## src/rtl/wbuf_pkg.sv

```systemverilog
// Shared definitions for the weight-buffer slice: derived geometry helpers
// and the write-sequencer state encoding.
package wbuf_pkg;

  typedef enum logic [1:0] {
    IDLE = 2'd0,
    RUN  = 2'd1,
    DONE = 2'd2
  } wbuf_state_e;

  function automatic int unsigned group_size(input int unsigned mem_w,
                                             input int unsigned data_w,
                                             input int unsigned array_m);
    return (data_w * array_m) / mem_w;
  endfunction

  function automatic int unsigned group_id_w(input int unsigned gs);
    return (gs == 1) ? 0 : $clog2(gs);
  endfunction

  function automatic int unsigned buf_id_w(input int unsigned array_n,
                                           input int unsigned gs);
    return $clog2(array_n) + group_id_w(gs);
  endfunction

  function automatic int unsigned num_banks(input int unsigned array_n,
                                            input int unsigned gs);
    return array_n * gs;
  endfunction

  function automatic int unsigned mem_addr_width(input int unsigned buf_addr_w,
                                                 input int unsigned id_w);
    return buf_addr_w + id_w;
  endfunction

endpackage

```

## src/rtl/wbuf_addr_gen.sv

```systemverilog
// Bank/row beat counters for one load command; produces the write address
// {base+row, bank} and flags the final beat of the command.
module wbuf_addr_gen
  import wbuf_pkg::*;
#(
  parameter int unsigned BUF_ADDR_WIDTH = 9,
  parameter int unsigned BUF_ID_W       = 2,
  parameter int unsigned NUM_BANKS      = 4,
  parameter int unsigned MEM_ADDR_WIDTH = BUF_ADDR_WIDTH + BUF_ID_W
) (
  input  logic                      clk,
  input  logic                      reset,
  input  logic                      clear,
  input  logic                      advance,
  input  logic [BUF_ADDR_WIDTH-1:0] base_addr,
  input  logic [BUF_ADDR_WIDTH:0]   num_rows,
  output logic [MEM_ADDR_WIDTH-1:0] addr,
  output logic                      last_beat
);

  localparam logic [BUF_ADDR_WIDTH:0] ROW_ONE = (BUF_ADDR_WIDTH + 1)'(1);

  logic [BUF_ADDR_WIDTH:0]   row_cnt;
  logic [BUF_ADDR_WIDTH-1:0] row_addr;
  logic                      row_end;
  logic                      last_row;

  // Row address wraps modulo the per-bank depth by truncation.
  assign row_addr  = base_addr + row_cnt[BUF_ADDR_WIDTH-1:0];
  assign last_row  = (row_cnt == (num_rows - ROW_ONE));
  assign last_beat = last_row && row_end;

  always_ff @(posedge clk or posedge reset) begin
    if (reset) begin
      row_cnt <= '0;
    end else if (clear) begin
      row_cnt <= '0;
    end else if (advance && row_end) begin
      row_cnt <= row_cnt + ROW_ONE;
    end
  end

  if (BUF_ID_W > 0) begin : g_banked
    localparam logic [BUF_ID_W-1:0] LAST_BANK = BUF_ID_W'(NUM_BANKS - 1);
    localparam logic [BUF_ID_W-1:0] BANK_ONE  = BUF_ID_W'(1);

    logic [BUF_ID_W-1:0] bank_cnt;

    always_ff @(posedge clk or posedge reset) begin
      if (reset) begin
        bank_cnt <= '0;
      end else if (clear) begin
        bank_cnt <= '0;
      end else if (advance) begin
        bank_cnt <= row_end ? '0 : bank_cnt + BANK_ONE;
      end
    end

    assign row_end = (bank_cnt == LAST_BANK);
    assign addr    = {row_addr, bank_cnt};
  end else begin : g_flat
    // Single bank: every beat completes a row.
    assign row_end = 1'b1;
    assign addr    = row_addr;
  end

endmodule

```

## src/rtl/wbuf_write_ctrl.sv

```systemverilog
// Weight-buffer write sequencer: turns a valid/ready beat stream into
// registered banked writes covering cfg_num_rows rows from cfg_base_addr.
module wbuf_write_ctrl
  import wbuf_pkg::*;
#(
  parameter int unsigned MEM_DATA_WIDTH = 64,
  parameter int unsigned ARRAY_N        = 4,
  parameter int unsigned ARRAY_M        = 4,
  parameter int unsigned DATA_WIDTH     = 16,
  parameter int unsigned BUF_ADDR_WIDTH = 9,
  parameter int unsigned GROUP_SIZE     = group_size(MEM_DATA_WIDTH, DATA_WIDTH, ARRAY_M),
  parameter int unsigned GROUP_ID_W     = group_id_w(GROUP_SIZE),
  parameter int unsigned BUF_ID_W       = buf_id_w(ARRAY_N, GROUP_SIZE),
  parameter int unsigned NUM_BANKS      = num_banks(ARRAY_N, GROUP_SIZE),
  parameter int unsigned MEM_ADDR_WIDTH = mem_addr_width(BUF_ADDR_WIDTH, BUF_ID_W)
) (
  input  logic                      clk,
  input  logic                      reset,
  input  logic                      cfg_start,
  input  logic [BUF_ADDR_WIDTH-1:0] cfg_base_addr,
  input  logic [BUF_ADDR_WIDTH:0]   cfg_num_rows,
  input  logic                      s_valid,
  output logic                      s_ready,
  input  logic [MEM_DATA_WIDTH-1:0] s_data,
  input  logic                      s_last,
  output logic                      mem_write_req,
  output logic [MEM_ADDR_WIDTH-1:0] mem_write_addr,
  output logic [MEM_DATA_WIDTH-1:0] mem_write_data,
  output logic                      busy,
  output logic                      done,
  output logic                      err
);

  wbuf_state_e               state;
  logic [BUF_ADDR_WIDTH-1:0] base_q;
  logic [BUF_ADDR_WIDTH:0]   rows_q;
  logic                      start;
  logic                      accept;
  logic                      last_beat;
  logic [MEM_ADDR_WIDTH-1:0] gen_addr;

  assign start   = cfg_start && (state == IDLE);
  assign s_ready = (state == RUN);
  assign accept  = s_valid && s_ready;
  assign busy    = (state != IDLE);
  assign done    = (state == DONE);

  wbuf_addr_gen #(
    .BUF_ADDR_WIDTH (BUF_ADDR_WIDTH),
    .BUF_ID_W       (BUF_ID_W),
    .NUM_BANKS      (NUM_BANKS),
    .MEM_ADDR_WIDTH (MEM_ADDR_WIDTH)
  ) u_addr_gen (
    .clk       (clk),
    .reset     (reset),
    .clear     (start),
    .advance   (accept),
    .base_addr (base_q),
    .num_rows  (rows_q),
    .addr      (gen_addr),
    .last_beat (last_beat)
  );

  always_ff @(posedge clk or posedge reset) begin
    if (reset) begin
      state  <= IDLE;
      base_q <= '0;
      rows_q <= '0;
    end else begin
      unique case (state)
        IDLE: begin
          if (start) begin
            base_q <= cfg_base_addr;
            rows_q <= cfg_num_rows;
            state  <= (cfg_num_rows != '0) ? RUN : DONE;
          end
        end
        RUN:     if (accept && last_beat) state <= DONE;
        DONE:    state <= IDLE;
        default: state <= IDLE;
      endcase
    end
  end

  // err flags any disagreement between s_last and the computed final beat.
  always_ff @(posedge clk or posedge reset) begin
    if (reset) begin
      err <= 1'b0;
    end else if (start) begin
      err <= 1'b0;
    end else if (accept && (s_last != last_beat)) begin
      err <= 1'b1;
    end
  end

  always_ff @(posedge clk or posedge reset) begin
    if (reset) begin
      mem_write_req  <= 1'b0;
      mem_write_addr <= '0;
      mem_write_data <= '0;
    end else begin
      mem_write_req <= accept;
      if (accept) begin
        mem_write_addr <= gen_addr;
        mem_write_data <= s_data;
      end
    end
  end

endmodule
```

## config.mk

```make
export PLATFORM = ihp-sg13g2
export DESIGN_NAME = wbuf_write_ctrl
export DESIGN_NICKNAME = d
export VERILOG_FILES = /design/src/rtl/wbuf_pkg.sv /design/src/rtl/wbuf_addr_gen.sv /design/src/rtl/wbuf_write_ctrl.sv
export SDC_FILE = /design/constraint.sdc
export NUM_CORES = 1
export LEC_CHECK = 0
export ABC_AREA = 1
export BUFFER_PORTS_ARGS = -buffer_cell sg13g2_buf_2
export CORE_UTILIZATION = 50
export DETAILED_ROUTE_END_ITERATION = 16
export GPL_ROUTABILITY_DRIVEN = 0
export GPL_TIMING_DRIVEN = 0
export PLACE_DENSITY = 0.87
export SLEW_MARGIN = 20
export SYNTH_ARGS = -nofsm -noshare
export SYNTH_HDL_FRONTEND = slang
export SYNTH_SLANG_ARGS = --single-unit
```

## constraint.sdc

```tcl
create_clock -name clk -period 3.73 [get_ports clk]
set_input_delay 0.746 -clock clk [delete_from_list [all_inputs] [get_ports clk]]
set_output_delay 0.746 -clock clk [all_outputs]
set_load 0.05 [all_outputs]
```

# Yosys cells after proc, flatten, opt, wreduce, memory -nomap -nowiden
# Cells that the tools add are included.
# classes
reduce_logical,14
eq_ne,7
mux,11
addsub,4
# ops
op,count
10-bit two-way mux,2
2-bit two-way mux,6
10-bit by 1-bit adder with 10-bit output (second input constant),1
10-bit equality test,1
10-bit nonzero test,1
10-bit by 1-bit subtractor with 10-bit output (second input constant),1
9-bit adder,1
2-bit nonzero test,4
1-bit logical AND,6
2-bit equality test (second input constant),2
2-bit case mux with 2 select lines,1
2-bit AND reduction,2
2-bit by 1-bit adder with 2-bit output (second input constant),1
2-bit by 1-bit equality test with 1-bit output (second input constant),1
2-bit zero test,1
1-bit two-way mux,2
2-bit by 1-bit != test with 1-bit output (second input constant),1
2-bit != test (second input constant),1
1-bit != test,1
# totals
in_bits,88
output_inout_bits,80
elab_cells,45
reg_bits,110

# Depth between registers and ports, before layout
# Gate-level depths: netlist (run 1).
# depth
ltp_word,7
depth_mapped,15
ltp_nobuf,15

# By module
# A second synthesis (run 1) with hierarchy kept.
# hier_totals
cells_unflattened,374
hier_area_um2,8783.5
# by_module_without_submodules
module,seq_area_each_um2,area_per_inst_um2,cells_each,instances
wbuf_write_ctrl,4800.9,6900.2,239,1
wbuf_addr_gen,587.9,1883.3,135,1

# Least setup slack after synthesis (run 1)
# OpenSTA, ideal clock, no wires.
# synth_path
path_kind,in2reg
start,input port s_valid
end,register u_addr_gen.row_cnt[9]
required_ps,3607
arrival_time_ps,1602
setup_ps,123
n_path_buf,1
setup_slack_ps,2006
stages,9
path_cell_list,nand2_1 > buf_2 > nor2_1 > inv_1 > nor4_1 > and2_1 > nand2_1 > o21ai_1 > a21oi_1
# synth_between
elab_chain_len,3
# synth_lines
element,line_no,text
from (decl),wbuf_write_ctrl.sv:22,"input logic s_valid,"
1-bit logical AND,wbuf_write_ctrl.sv:44,assign accept = s_valid && s_ready;
1-bit logical AND,wbuf_addr_gen.sv:38,end else if (advance && row_end) begin
2-bit nonzero test (no line),n/a,
to (signal assigned),wbuf_addr_gen.sv:39,row_cnt <= row_cnt + ROW_ONE;
to (decl),wbuf_addr_gen.sv:23,logic [BUF_ADDR_WIDTH:0] row_cnt;
# No other way between the ends.
# A chain may end at the register's enable or synchronous reset.

# Worst setup path after layout (run 1)
# Ends and elaborated chain as after synthesis.

==> metrics.txt, run 1 <==
GRT Metal2 Usage 0.222; Vias/cell 5.77; First-pass DRT Iterations 4; CP Capture Type register; htree depth 4; Crit Path Max Fanout 8; Fin. Hold Viols 0; die area 0.0281 mm2; CTS Root Cell buf_4; fillcell total 783; Iter 0 DRT Violations 159; switching power total 1.71 mW; most frequent cell after synthesis dfrbpq_1; Sink Count 110; CP Class input pin to register; post-cts gate resize count 0; max-fanout violation count 1; CTS tree built; arrival time worst endpoint 2.12 ns; Ports 168; Worst-path clk slew 0.04 ns; XOR/XNOR share of the synthesized area 0.0314; initial antenna violation count 0; Synth Warn # 1; via count 3744; internal power 3.38 mW; relative slew slack 0.891; synthesized flop and latch total 110; top post-synthesis cells by area dfrbpq_1 (61%), mux2_1 (15%), nand2_1 (5.5%), inv_1 (2.1%), nor2_1 (2.1%); Mapped Area 0.00879 mm2; vias in the first global route 3895; Reg2Reg Capture Point u_addr_gen.row_cnt[9]$_DFFE_PP0P_; Final Non-Filler Cells 649; global route hottest layer Metal2; Hold Crit Class register to register; outcome complete, but fails checks; simple-gate share of the synthesized area 0.123; setup ws final 1.82 ns; setup_tns 0 ns; post-layout util 0.646; area share of the largest cell type after synthesis 0.613; Diodes inserted 0; worst hold slack 0.296 ns; core box area 0.0170 mm2; postcts setup bufs 0; switching power as a share of total power 0.336; Routed Antenna Nets 0; cts hold-fix bufs 0; PD cells 465 mW/mm2; CP Launch Type input pin; failing checks max-fanout violations; worst-case reg-to-reg path depth 11; compound-gate portion of the synthesized area 0.0442; Slew Limit Fails 0; Max Buffers Root-to-Sink 2; Worst Setup SP s_valid; largest area contributor in the netlist dfrbpq_1; multiplexer share of the synthesized area 0.153; initial core utilization 0.518; R2R setup slack 1.93 ns; Peak VDD IR 5.83 mV; Mapped Avg Cell Area 20.5 um2; skew final 0.00255 ns; routing usage on Metal3 0.150; Max Cap Viol 0; dpl cells 630; FF-to-FF Start state[0]$_DFFE_PP0P_; final wirelength 18700 um; area growth from synthesis to layout 24.6%; Post-route DRC 0; main combinational cell family by area after synthesis multiplexers; sequential share of the synthesized area 0.613; Main synth FF type dfrbpq_1; share of cells above drive strength 1 0.299; final worst path period need 1.91 ns; Reg power frac 0.499; syn_nets 517; Die Wd 168 um; Yosys cell types 25; global-route wire length before repair 28500 um; Place WS 1.48 ns; Nets 737; Clk network pwr share 0.116; Syn Inst Count 429; Final Setup Violations 0; worst-skew pair later-pin latency 0.33 ns; Slew @ Worst Pin 0.273 ns; row count 34; Commonest cells post-synth dfrbpq_1 (110), mux2_1 (73), nand2_1 (67); routed len/inst 28.9 um; Die Ht 168 um; Worst setup endpoint u_addr_gen.row_cnt[9]$_DFFE_PP0P_; tap cells 0; maximum clock rate 0.525 GHz; WP data required 3.95 ns; Pleak 458 nW; pin count of the biggest net entering global routing 17; Metal4 Resource Use GR 0.000975; Final HPWL DP 15400 um; TritonCTS Buffers 17; port bufs 167; power share of the combinational group 0.385; fin crit share 0.511; RSZ-0062 raised after global routing no; Total Routing Usage GR 0.0913; Overflow after GRT 0
[power groups by stage]
stage / clock network [mW] / logic, mW / registers (mW)
CTS: 0.605 / 1.97 / 2.55
finish: 0.592 / 1.96 / 2.54
floorplan: 0 / 0.727 / 3.19
global placement: 0 / 1.89 / 2.55
global route: 0.649 / 2.09 / 2.59
detailed placement: 0 / 1.96 / 2.56
[stage by stage]
stage          total power, mW  area [um2]
5_1_grt                   5.32       11000
2_1_floorplan             3.92        8790
3_3_place_gp              4.44       10300
4_1_cts                   5.12       11000
6_report                  5.09       11000
3_5_place_dp              4.52       10600
[placed cells by master (no fill, tap or decap), drive strengths merged, types with 4 or more instances in the layout]
cell type  instances
dfrbpq           110
buf              234
xnor2             11
nor2              29
a21oi             19
nor2b              7
mux2              74
nand2b             5
xor2               8
nand3             15
nand2             68
inv               36
nor3               4
o21ai             19
[registers in the layout (all words and copies together) (netlist names)]
name                          flops
base_q                            9
mem_write_data                   64
u_addr_gen.g_banked.bank_cnt      2
mem_write_addr                   11
u_addr_gen.row_cnt               10
state                             2
rows_q                           10
err                               1
mem_write_req                     1
[final cells by class]
| cell class | instances | area, um2 | area share |
|---|---|---|---|
| sequential | 110 | 5390 | 0.492 |
| multi-input combinational | 269 | 3090 | 0.282 |
| timing repair buffer | 201 | 1760 | 0.161 |
| clock buffer | 17 | 392 | 0.0358 |
| inverter | 34 | 185 | 0.0169 |
| buffer | 16 | 127 | 0.0116 |
| clock inverter | 2 | 10.9 | 0.000994 |
[critical path, cell delays in order]
cell and delay (ns):
buf_2 0.06, nand2_1 0.05, buf_2 0.10, buf_1 0.19
nor2_1 0.19, inv_1 0.10, nor4_1 0.26, and2_1 0.16
nand2_1 0.10, o21ai_1 0.11, a21oi_1 0.05
[cells by family after synthesis]
kind of cell,Yosys count
and+or+nand+nor,135
DFF,110
muxes,74
buffers and inverters,50
AOI/OAI and AO/OA,41
xor gates and xnor gates,19
[metal layers]
layer,wire [um],part of all wire
Metal5,0,0
Metal4,521,0.028
Metal3,8920,0.48
Metal2,9290,0.50
[worst min path at each step]
stage / startpoint / endpoint / slack (ns) / depth (start not counted)
finish: err$_DFFE_PP0P_ / err$_DFFE_PP0P_ / 0.30 / 2
global route: mem_write_addr[10]$_DFFE_PP0P_ / mem_write_addr[10]$_DFFE_PP0P_ / 0.31 / 2
CTS: mem_write_addr[10]$_DFFE_PP0P_ / mem_write_addr[10]$_DFFE_PP0P_ / 0.30 / 2
detailed placement: mem_write_addr[10]$_DFFE_PP0P_ / mem_write_addr[10]$_DFFE_PP0P_ / 0.29 / 2
global placement: mem_write_addr[2]$_DFFE_PP0P_ / mem_write_addr[2]$_DFFE_PP0P_ / 0.28 / 2
floorplan: u_addr_gen.g_banked.bank_cnt[1]$_DFFE_PP0P_ / u_addr_gen.g_banked.bank_cnt[1]$_DFFE_PP0P_ / 0.29 / 2
No activity file was read; power rests on OpenSTA's default activity.
==> run 2, diff against run 1 <==
ABC_AREA = 0   (was 1)
PLACE_DENSITY = 0.86   (was 0.87)
clock period = 1.9 ns   (was 3.73 ns; I/O delays follow)
==> run 2 against run 1 <==
The flow still finishes with violations (max-fanout violations). Utilization is 0.78 points lower. Worst hold slack worse by 0.080 ns. Non-clock buffer count grew 19. Setup slack lost 1.7 ns. Sequential share of layout area down 2.0 points. Largest power group unchanged. Cell count decreased by 2.2%. Combinational power grew 71%. Synthesized area up 5.0%. Clock power is 96% higher. Register-to-register slack worse by 1.8 ns. Critical path type is now register to register. Critical endpoint is now mem_write_data[8]$_DFFE_PP0P_. First-iteration DRC count rose by 11%.
==> metrics.txt, run 2 <==
arrival time worst endpoint 2.01 ns (-0.11 ns); postcts setup bufs 0 (unchanged); Final HPWL DP 15700 um (+2.0%); die area 0.0292 mm2 (+4.0%); pin count of the biggest net entering global routing 17 (unchanged); Routed Antenna Nets 0 (unchanged); Diodes inserted 0 (unchanged); Max Buffers Root-to-Sink 2 (unchanged); Total Routing Usage GR 0.0870 (-0.00425); CTS tree built; Top reg by flops mem_write_data; outcome complete, but fails checks; Iter 0 DRT Violations 176 (+11%); Slew @ Worst Pin 0.303 ns (+0.0299 ns); global-route wire length before repair 28400 um (-0.38%); core box area 0.0179 mm2 (+5.6%); syn_nets 500 (-3.3%); most common cell after layout, fill and taps aside buf_2; Metal4 Resource Use GR 0 (-0.000975); vias in the first global route 3955 (+1.5%); most frequent cells in the layout buf_2 (176), dfrbpq_1 (110), mux2_1 (89); Final Setup Violations 0 (unchanged); Slew Limit Fails 0 (unchanged); Main synth FF type dfrbpq_1; CP Launch Type register; final worst path period need 1.79 ns; port bufs 167 (unchanged); failing checks max-fanout violations; TritonCTS Buffers 17 (unchanged); Hold Crit Class input pin to register; GRT Metal2 Usage 0.220 (-0.00284); relative slew slack 0.879 (-0.0119); Mapped Area 0.00924 mm2 (+5.0%); via count 3648 (-2.6%); Synth Warn # 1 (unchanged); htree depth 4 (unchanged); Total Power 9.08 mW (+78%); Largest regs mem_write_data (64), mem_write_addr (11); top post-synthesis cells by area dfrbpq_1 (58%), mux2_1 (17%), xnor2_1 (3.6%), nand2_1 (2.2%), xor2_1 (2.2%); CP Class register to register; fin crit share 0.944; fillcell total 835 (+6.6%); Worst setup endpoint mem_write_data[8]$_DFFE_PP0P_; Max Cap Viol 0 (unchanged); First-pass DRT Iterations 4 (unchanged); worst-case reg-to-reg path depth 11 (unchanged); Post-route DRC 0 (unchanged); FF-to-FF Start state[1]$_DFFE_PP0P_; Final Non-Filler Cells 635 (-2.2%); Commonest cells post-synth dfrbpq_1 (110), mux2_1 (89), nand2_1 (28); Fin. Hold Viols 0 (unchanged); global route hottest layer Metal2; cts hold-fix bufs 0 (unchanged); Mapped Avg Cell Area 22.4 um2 (+9.4%); post-cts gate resize count 0 (unchanged); WP data required 2.12 ns (-1.83 ns); routed len/inst 30.0 um (+4.0%); CP top delay family buffers and inverters; most used cell, CP buf_1; synthesized flop and latch total 110 (unchanged); CP max stage cell buf_1; row count 35 (+2.9%); Largest register FFs 64 (unchanged); WP buf/inv 8 (+4); CTS Root Cell buf_4; initial core utilization 0.516 (-0.00258); largest area contributor in the netlist dfrbpq_1; Nets 723 (-1.9%); worst-skew pair later-pin latency 0.34 ns (about the same); max-fanout violation count 1 (unchanged); Yosys cell types 36 (+44%); Ports 168 (unchanged); Peak VDD IR 7.89 mV (+35%); most frequent cell after synthesis dfrbpq_1; sequential share of the synthesized area 0.584 (-0.0294); area share of the largest cell type after synthesis 0.584 (-0.0294); R2R setup slack 0.11 ns (-1.82 ns); Sink Count 110 (unchanged); RSZ-0062 raised after global routing no; Die Ht 171 um (+2.0%); Crit Path Max Fanout 8 (unchanged); share of cells above drive strength 1 0.337 (+0.0381); initial antenna violation count 0 (unchanged); final wirelength 19100 um (+1.8%); routing usage on Metal3 0.137 (-0.0126); Syn Inst Count 412 (-4.0%); PD cells 795 mW/mm2 (+71%); dpl cells 616 (-2.2%); CP Capture Type register; area growth from synthesis to layout 23.7%; skew final 0.00861 ns (+0.00606 ns); setup_tns 0 ns (unchanged); maximum clock rate 0.558 GHz; Worst-path clk slew 0.04 ns (about the same); Vias/cell 5.74 (-0.42%); CP Depth 11 (unchanged); tap cells 0 (unchanged); Die Wd 171 um (+2.0%); crit-path max cell delay 0.25 ns (about the same); CP Cell Sequence nand2b_2, inv_4, nand2_2, buf_8, buf_1, inv_8, buf_1, buf_2, buf_1, buf_1, mux2_1; Overflow after GRT 0 (unchanged); Worst Setup SP state[1]$_DFFE_PP0P_; Reg2Reg Capture Point mem_write_data[8]$_DFFE_PP0P_; Pleak 494 nW (+7.8%)
run 2: layout make-up:
cell class	count	area [um2]	area share
Multi-Input combinational cell	261	3420	0.300
Timing Repair Buffer	204	1790	0.156
Buffer	32	356	0.0311
Clock buffer	17	392	0.0343
Clock inverter	2	10.9	0.000953
Inverter	9	68.9	0.00603
Sequential cell	110	5390	0.472
run 2: cells by family (layout without fill, tap and decap cells):
group                  Yosys count  after routing  synth area share
AO/OA/AOI/OAI                   27             27            0.0281
buffers and inverters           41            264            0.0458
flip-flops                     110            110             0.584
XOR/XNOR                        37             37            0.0582
AND/OR/NAND/NOR                108            108             0.110
multiplexers                    89             89             0.175
run 2: report_power, final:
| part | internal, mW | switching (mW) |
|---|---|---|
| registers | 4.25 | 0.307 |
| logic | 1.35 | 2.01 |
| clock network | 0.639 | 0.525 |
run 2: metal layers:
metal | routed length, um | up-vias
Metal1 | - | 1951
Metal2 | 10100 | 1656
Metal3 | 8750 | 41
Metal4 | 254 | 0
Metal5 | 0 | -
run 2: worst min path at each step:
stage,cells after the start,endpoint,slack [ns],startpoint
4_1_cts,3,base_q[6]$_DFFE_PP0P_,0.21,cfg_base_addr[6]
6_report,3,base_q[6]$_DFFE_PP0P_,0.22,cfg_base_addr[6]
3_3_place_gp,2,mem_write_addr[8]$_DFFE_PP0P_,0.27,mem_write_addr[8]$_DFFE_PP0P_
3_5_place_dp,2,mem_write_addr[4]$_DFFE_PP0P_,0.28,mem_write_addr[4]$_DFFE_PP0P_
5_1_grt,2,mem_write_data[51]$_DFFE_PP0P_,0.19,s_data[51]
2_1_floorplan,2,mem_write_addr[0]$_DFFE_PP0P_,0.30,u_addr_gen.g_banked.bank_cnt[0]$_DFFE_PP0P_
run 2: worst min-delay path: cells and delay by family:
kind | cells | cell delay, ns
buffers and inverters | 1 | 0.06
AOI/OAI and AO/OA | 1 | 0.04
and+or+nand+nor | 1 | 0.03
run 2: per-stage QoR:
| stage | hold slack [ns] | utilization | setup WS, ns | area, um2 |
|---|---|---|---|---|
| CTS | 0.208 | 0.638 | 0.0494 | 11400 |
| global route | 0.186 | 0.638 | 0.0192 | 11400 |
| global placement | 0.273 | 0.600 | -0.0223 | 10800 |
| finish | 0.216 | 0.638 | 0.107 | 11400 |
| detailed placement | 0.278 | 0.615 | -0.0357 | 11000 |
| floorplan | 0.304 | - | 0.349 | 9240 |
==> run 3, diff against run 2 <==
ABC_AREA = 1   (was 0)
PLACE_DENSITY = 0.87   (was 0.86)
==> run 3 against run 2 <==
The flow still finishes with violations (max-fanout violations). Setup slack gained 0.14 ns. Worst hold slack barely moved. Clock power about the same. Sequential cell count unchanged. Sequential share of layout area rose by 2.0 points. Die area fell by 3.8%. Critical endpoint is now state[1]$_DFFE_PP0P_. Largest cell class unchanged. Highest routed layer unchanged.
==> metrics.txt, run 3 (synthesized netlist as in run 1, its figures left out) <==
worst hold slack 0.216 ns (+0.000360 ns); Final Setup Violations 0 (unchanged); Vias/cell 5.79 (+0.71%); most common cell after layout, fill and taps aside buf_2; FF-to-FF Start rows_q[0]$_DFFE_PP0P_; TritonCTS Buffers 17 (unchanged); worst-skew pair later-pin latency 0.33 ns (about the same); postcts setup bufs 0 (unchanged); Sink Count 110 (unchanged); tap cells 0 (unchanged); pin count of the biggest net entering global routing 17 (unchanged); CTS tree built; maximum clock rate 0.605 GHz (+8.5%); CP Class register to register; setup ws final 0.248 ns (+0.141 ns); CP Launch Type register; Routed Antenna Nets 0 (unchanged); Die Wd 168 um (-1.9%); Worst-path clk slew 0.04 ns (about the same); worst-case reg-to-reg path depth 11 (unchanged); most frequent cells in the layout buf_2 (169), dfrbpq_1 (110), mux2_1 (73); Slew Limit Fails 0 (unchanged); Crit Path Max Fanout 5 (-3); CTS Root Cell buf_4; Iter 0 DRT Violations 191 (+8.5%); row count 34 (-2.9%); routing usage on Metal3 0.149 (+0.0118); Post-route DRC 0 (unchanged); area taken by multi-input logic gates 0.00310 mm2 (-9.4%); Worst Setup SP rows_q[0]$_DFFE_PP0P_; arrival time worst endpoint 1.86 ns (-0.15 ns); global-route wire length before repair 28400 um (about the same); final worst path period need 1.65 ns (-0.141 ns); CP Capture Type register; R2R setup slack 0.25 ns (+0.14 ns); Overflow after GRT 0 (unchanged); final wirelength 18600 um (-2.2%); Hold Path Depth 3 (unchanged); crit-path max cell delay 0.22 ns (-0.03 ns); failing checks max-fanout violations; Metal4 Resource Use GR 0.000488 (+0.000488); Largest register FFs 64 (unchanged); Max Buffers Root-to-Sink 2 (unchanged); storage element area 0.00539 mm2 (unchanged); post-layout util 0.646 (+0.00811); initial core utilization 0.518 (+0.00258); core box area 0.0170 mm2 (-5.3%); global route hottest layer Metal2; CP max stage cell dfrbpq_1; area growth from synthesis to layout 24.7%; GRT Metal2 Usage 0.219 (-0.000741); Worst setup endpoint state[1]$_DFFE_PP0P_; PD cells 912 mW/mm2 (+15%); port bufs 167 (unchanged); Max Cap Viol 0 (unchanged); vias in the first global route 3919 (-0.91%); Fin. Hold Viols 0 (unchanged); Largest regs mem_write_data (64), mem_write_addr (11); Place WS 0.0674 ns (+0.103 ns); Slew @ Worst Pin 0.250 ns (-0.0528 ns); Die Ht 168 um (-1.9%); Top reg by flops mem_write_data; Nets 736 (+1.8%); max-fanout violation count 1 (unchanged); WP data required 2.11 ns (about the same); RSZ-0062 raised after global routing no; most used cell, CP nor2_2; htree depth 4 (unchanged); outcome complete, but fails checks; skew final 0.00750 ns (-0.00111 ns); First-pass DRT Iterations 6 (+2); dpl cells 629 (+2.1%); Reg2Reg Capture Point state[1]$_DFFE_PP0P_; die area 0.0281 mm2 (-3.8%); Total Routing Usage GR 0.0901 (+0.00312); Diodes inserted 0 (unchanged); routed len/inst 28.8 um (-4.1%); Peak VDD IR 15.2 mV (+93%); fillcell total 805 (-3.6%); Ports 168 (unchanged); CP Cell Sequence nor2_2, nand3_1, nor2_2, nand2_2, nor2_2, nand3_1, xnor2_1, nor2_2, nand3_1, o21ai_1, nor2b_1; Final HPWL DP 15300 um (-2.2%); share of cells above drive strength 1 0.302 (-0.0345); fin crit share 0.869 (-0.0741); Final Non-Filler Cells 648 (+2.0%); Pleak 453 nW (-8.3%); via count 3749 (+2.8%); relative slew slack 0.900 (+0.0211); Hold Crit Class input pin to register; initial antenna violation count 0 (unchanged)
## run 3: per-layer routing
| metal | up-vias | routed length [um] |
|---|---|---|
| Metal5 | - | 0 |
| Metal4 | 0 | 556 |
| Metal3 | 83 | 8740 |
| Metal2 | 1707 | 9360 |
| Metal1 | 1959 | - |
## run 3: how the worst min path moves through the flow
| stage | slack, ns | startpoint | to |
|---|---|---|---|
| 6_report | 0.22 | cfg_num_rows[2] | rows_q[2]$_DFFE_PP0P_ |
| 5_1_grt | 0.19 | cfg_num_rows[5] | rows_q[5]$_DFFE_PP0P_ |
| 3_5_place_dp | 0.28 | mem_write_addr[1]$_DFFE_PP0P_ | mem_write_addr[1]$_DFFE_PP0P_ |
| 4_1_cts | 0.20 | cfg_num_rows[5] | rows_q[5]$_DFFE_PP0P_ |
| 2_1_floorplan | 0.29 | u_addr_gen.g_banked.bank_cnt[1]$_DFFE_PP0P_ | u_addr_gen.g_banked.bank_cnt[1]$_DFFE_PP0P_ |
| 3_3_place_gp | 0.28 | mem_write_addr[1]$_DFFE_PP0P_ | mem_write_addr[1]$_DFFE_PP0P_ |
## run 3: area by class of cell
| type | count | share of cell area |
|---|---|---|
| Buffer | 16 | 0.0116 |
| Clock buffer | 17 | 0.0357 |
| Clock inverter | 2 | 0.000993 |
| Inverter | 34 | 0.0170 |
| Multi-Input combinational cell | 269 | 0.283 |
| Sequential cell | 110 | 0.492 |
| Timing Repair Buffer | 200 | 0.160 |
## run 3: what timing repair did
action	4_1_cts	5_1_grt
gates resized for setup	0	1
hold buffers	0	0
endpoints found under the setup margin	0	1
## run 3: per-stage QoR
step	setup TNS, ns	total power [mW]	cell area [um2]
after floorplan	0	7.68	8790
after global placement	-0.316	8.69	10300
after detailed placement	0	8.87	10500
after CTS	0	10.1	11000
after global routing	0	10.5	11000
final	0	10.0	11000
## run 3: critical path: cells and delay by family, from the launching register on
kind	cells	cell delay [ns]
xor+xnor	1	0.17
simple gates	9	0.99
flops	1	0.22
compound gates	1	0.16
## run 3: power by group
group | internal [mW] | switching (mW) | total [mW]
registers | 4.60 | 0.390 | 4.99
clock network | 0.638 | 0.523 | 1.16
logic | 1.40 | 2.45 | 3.85
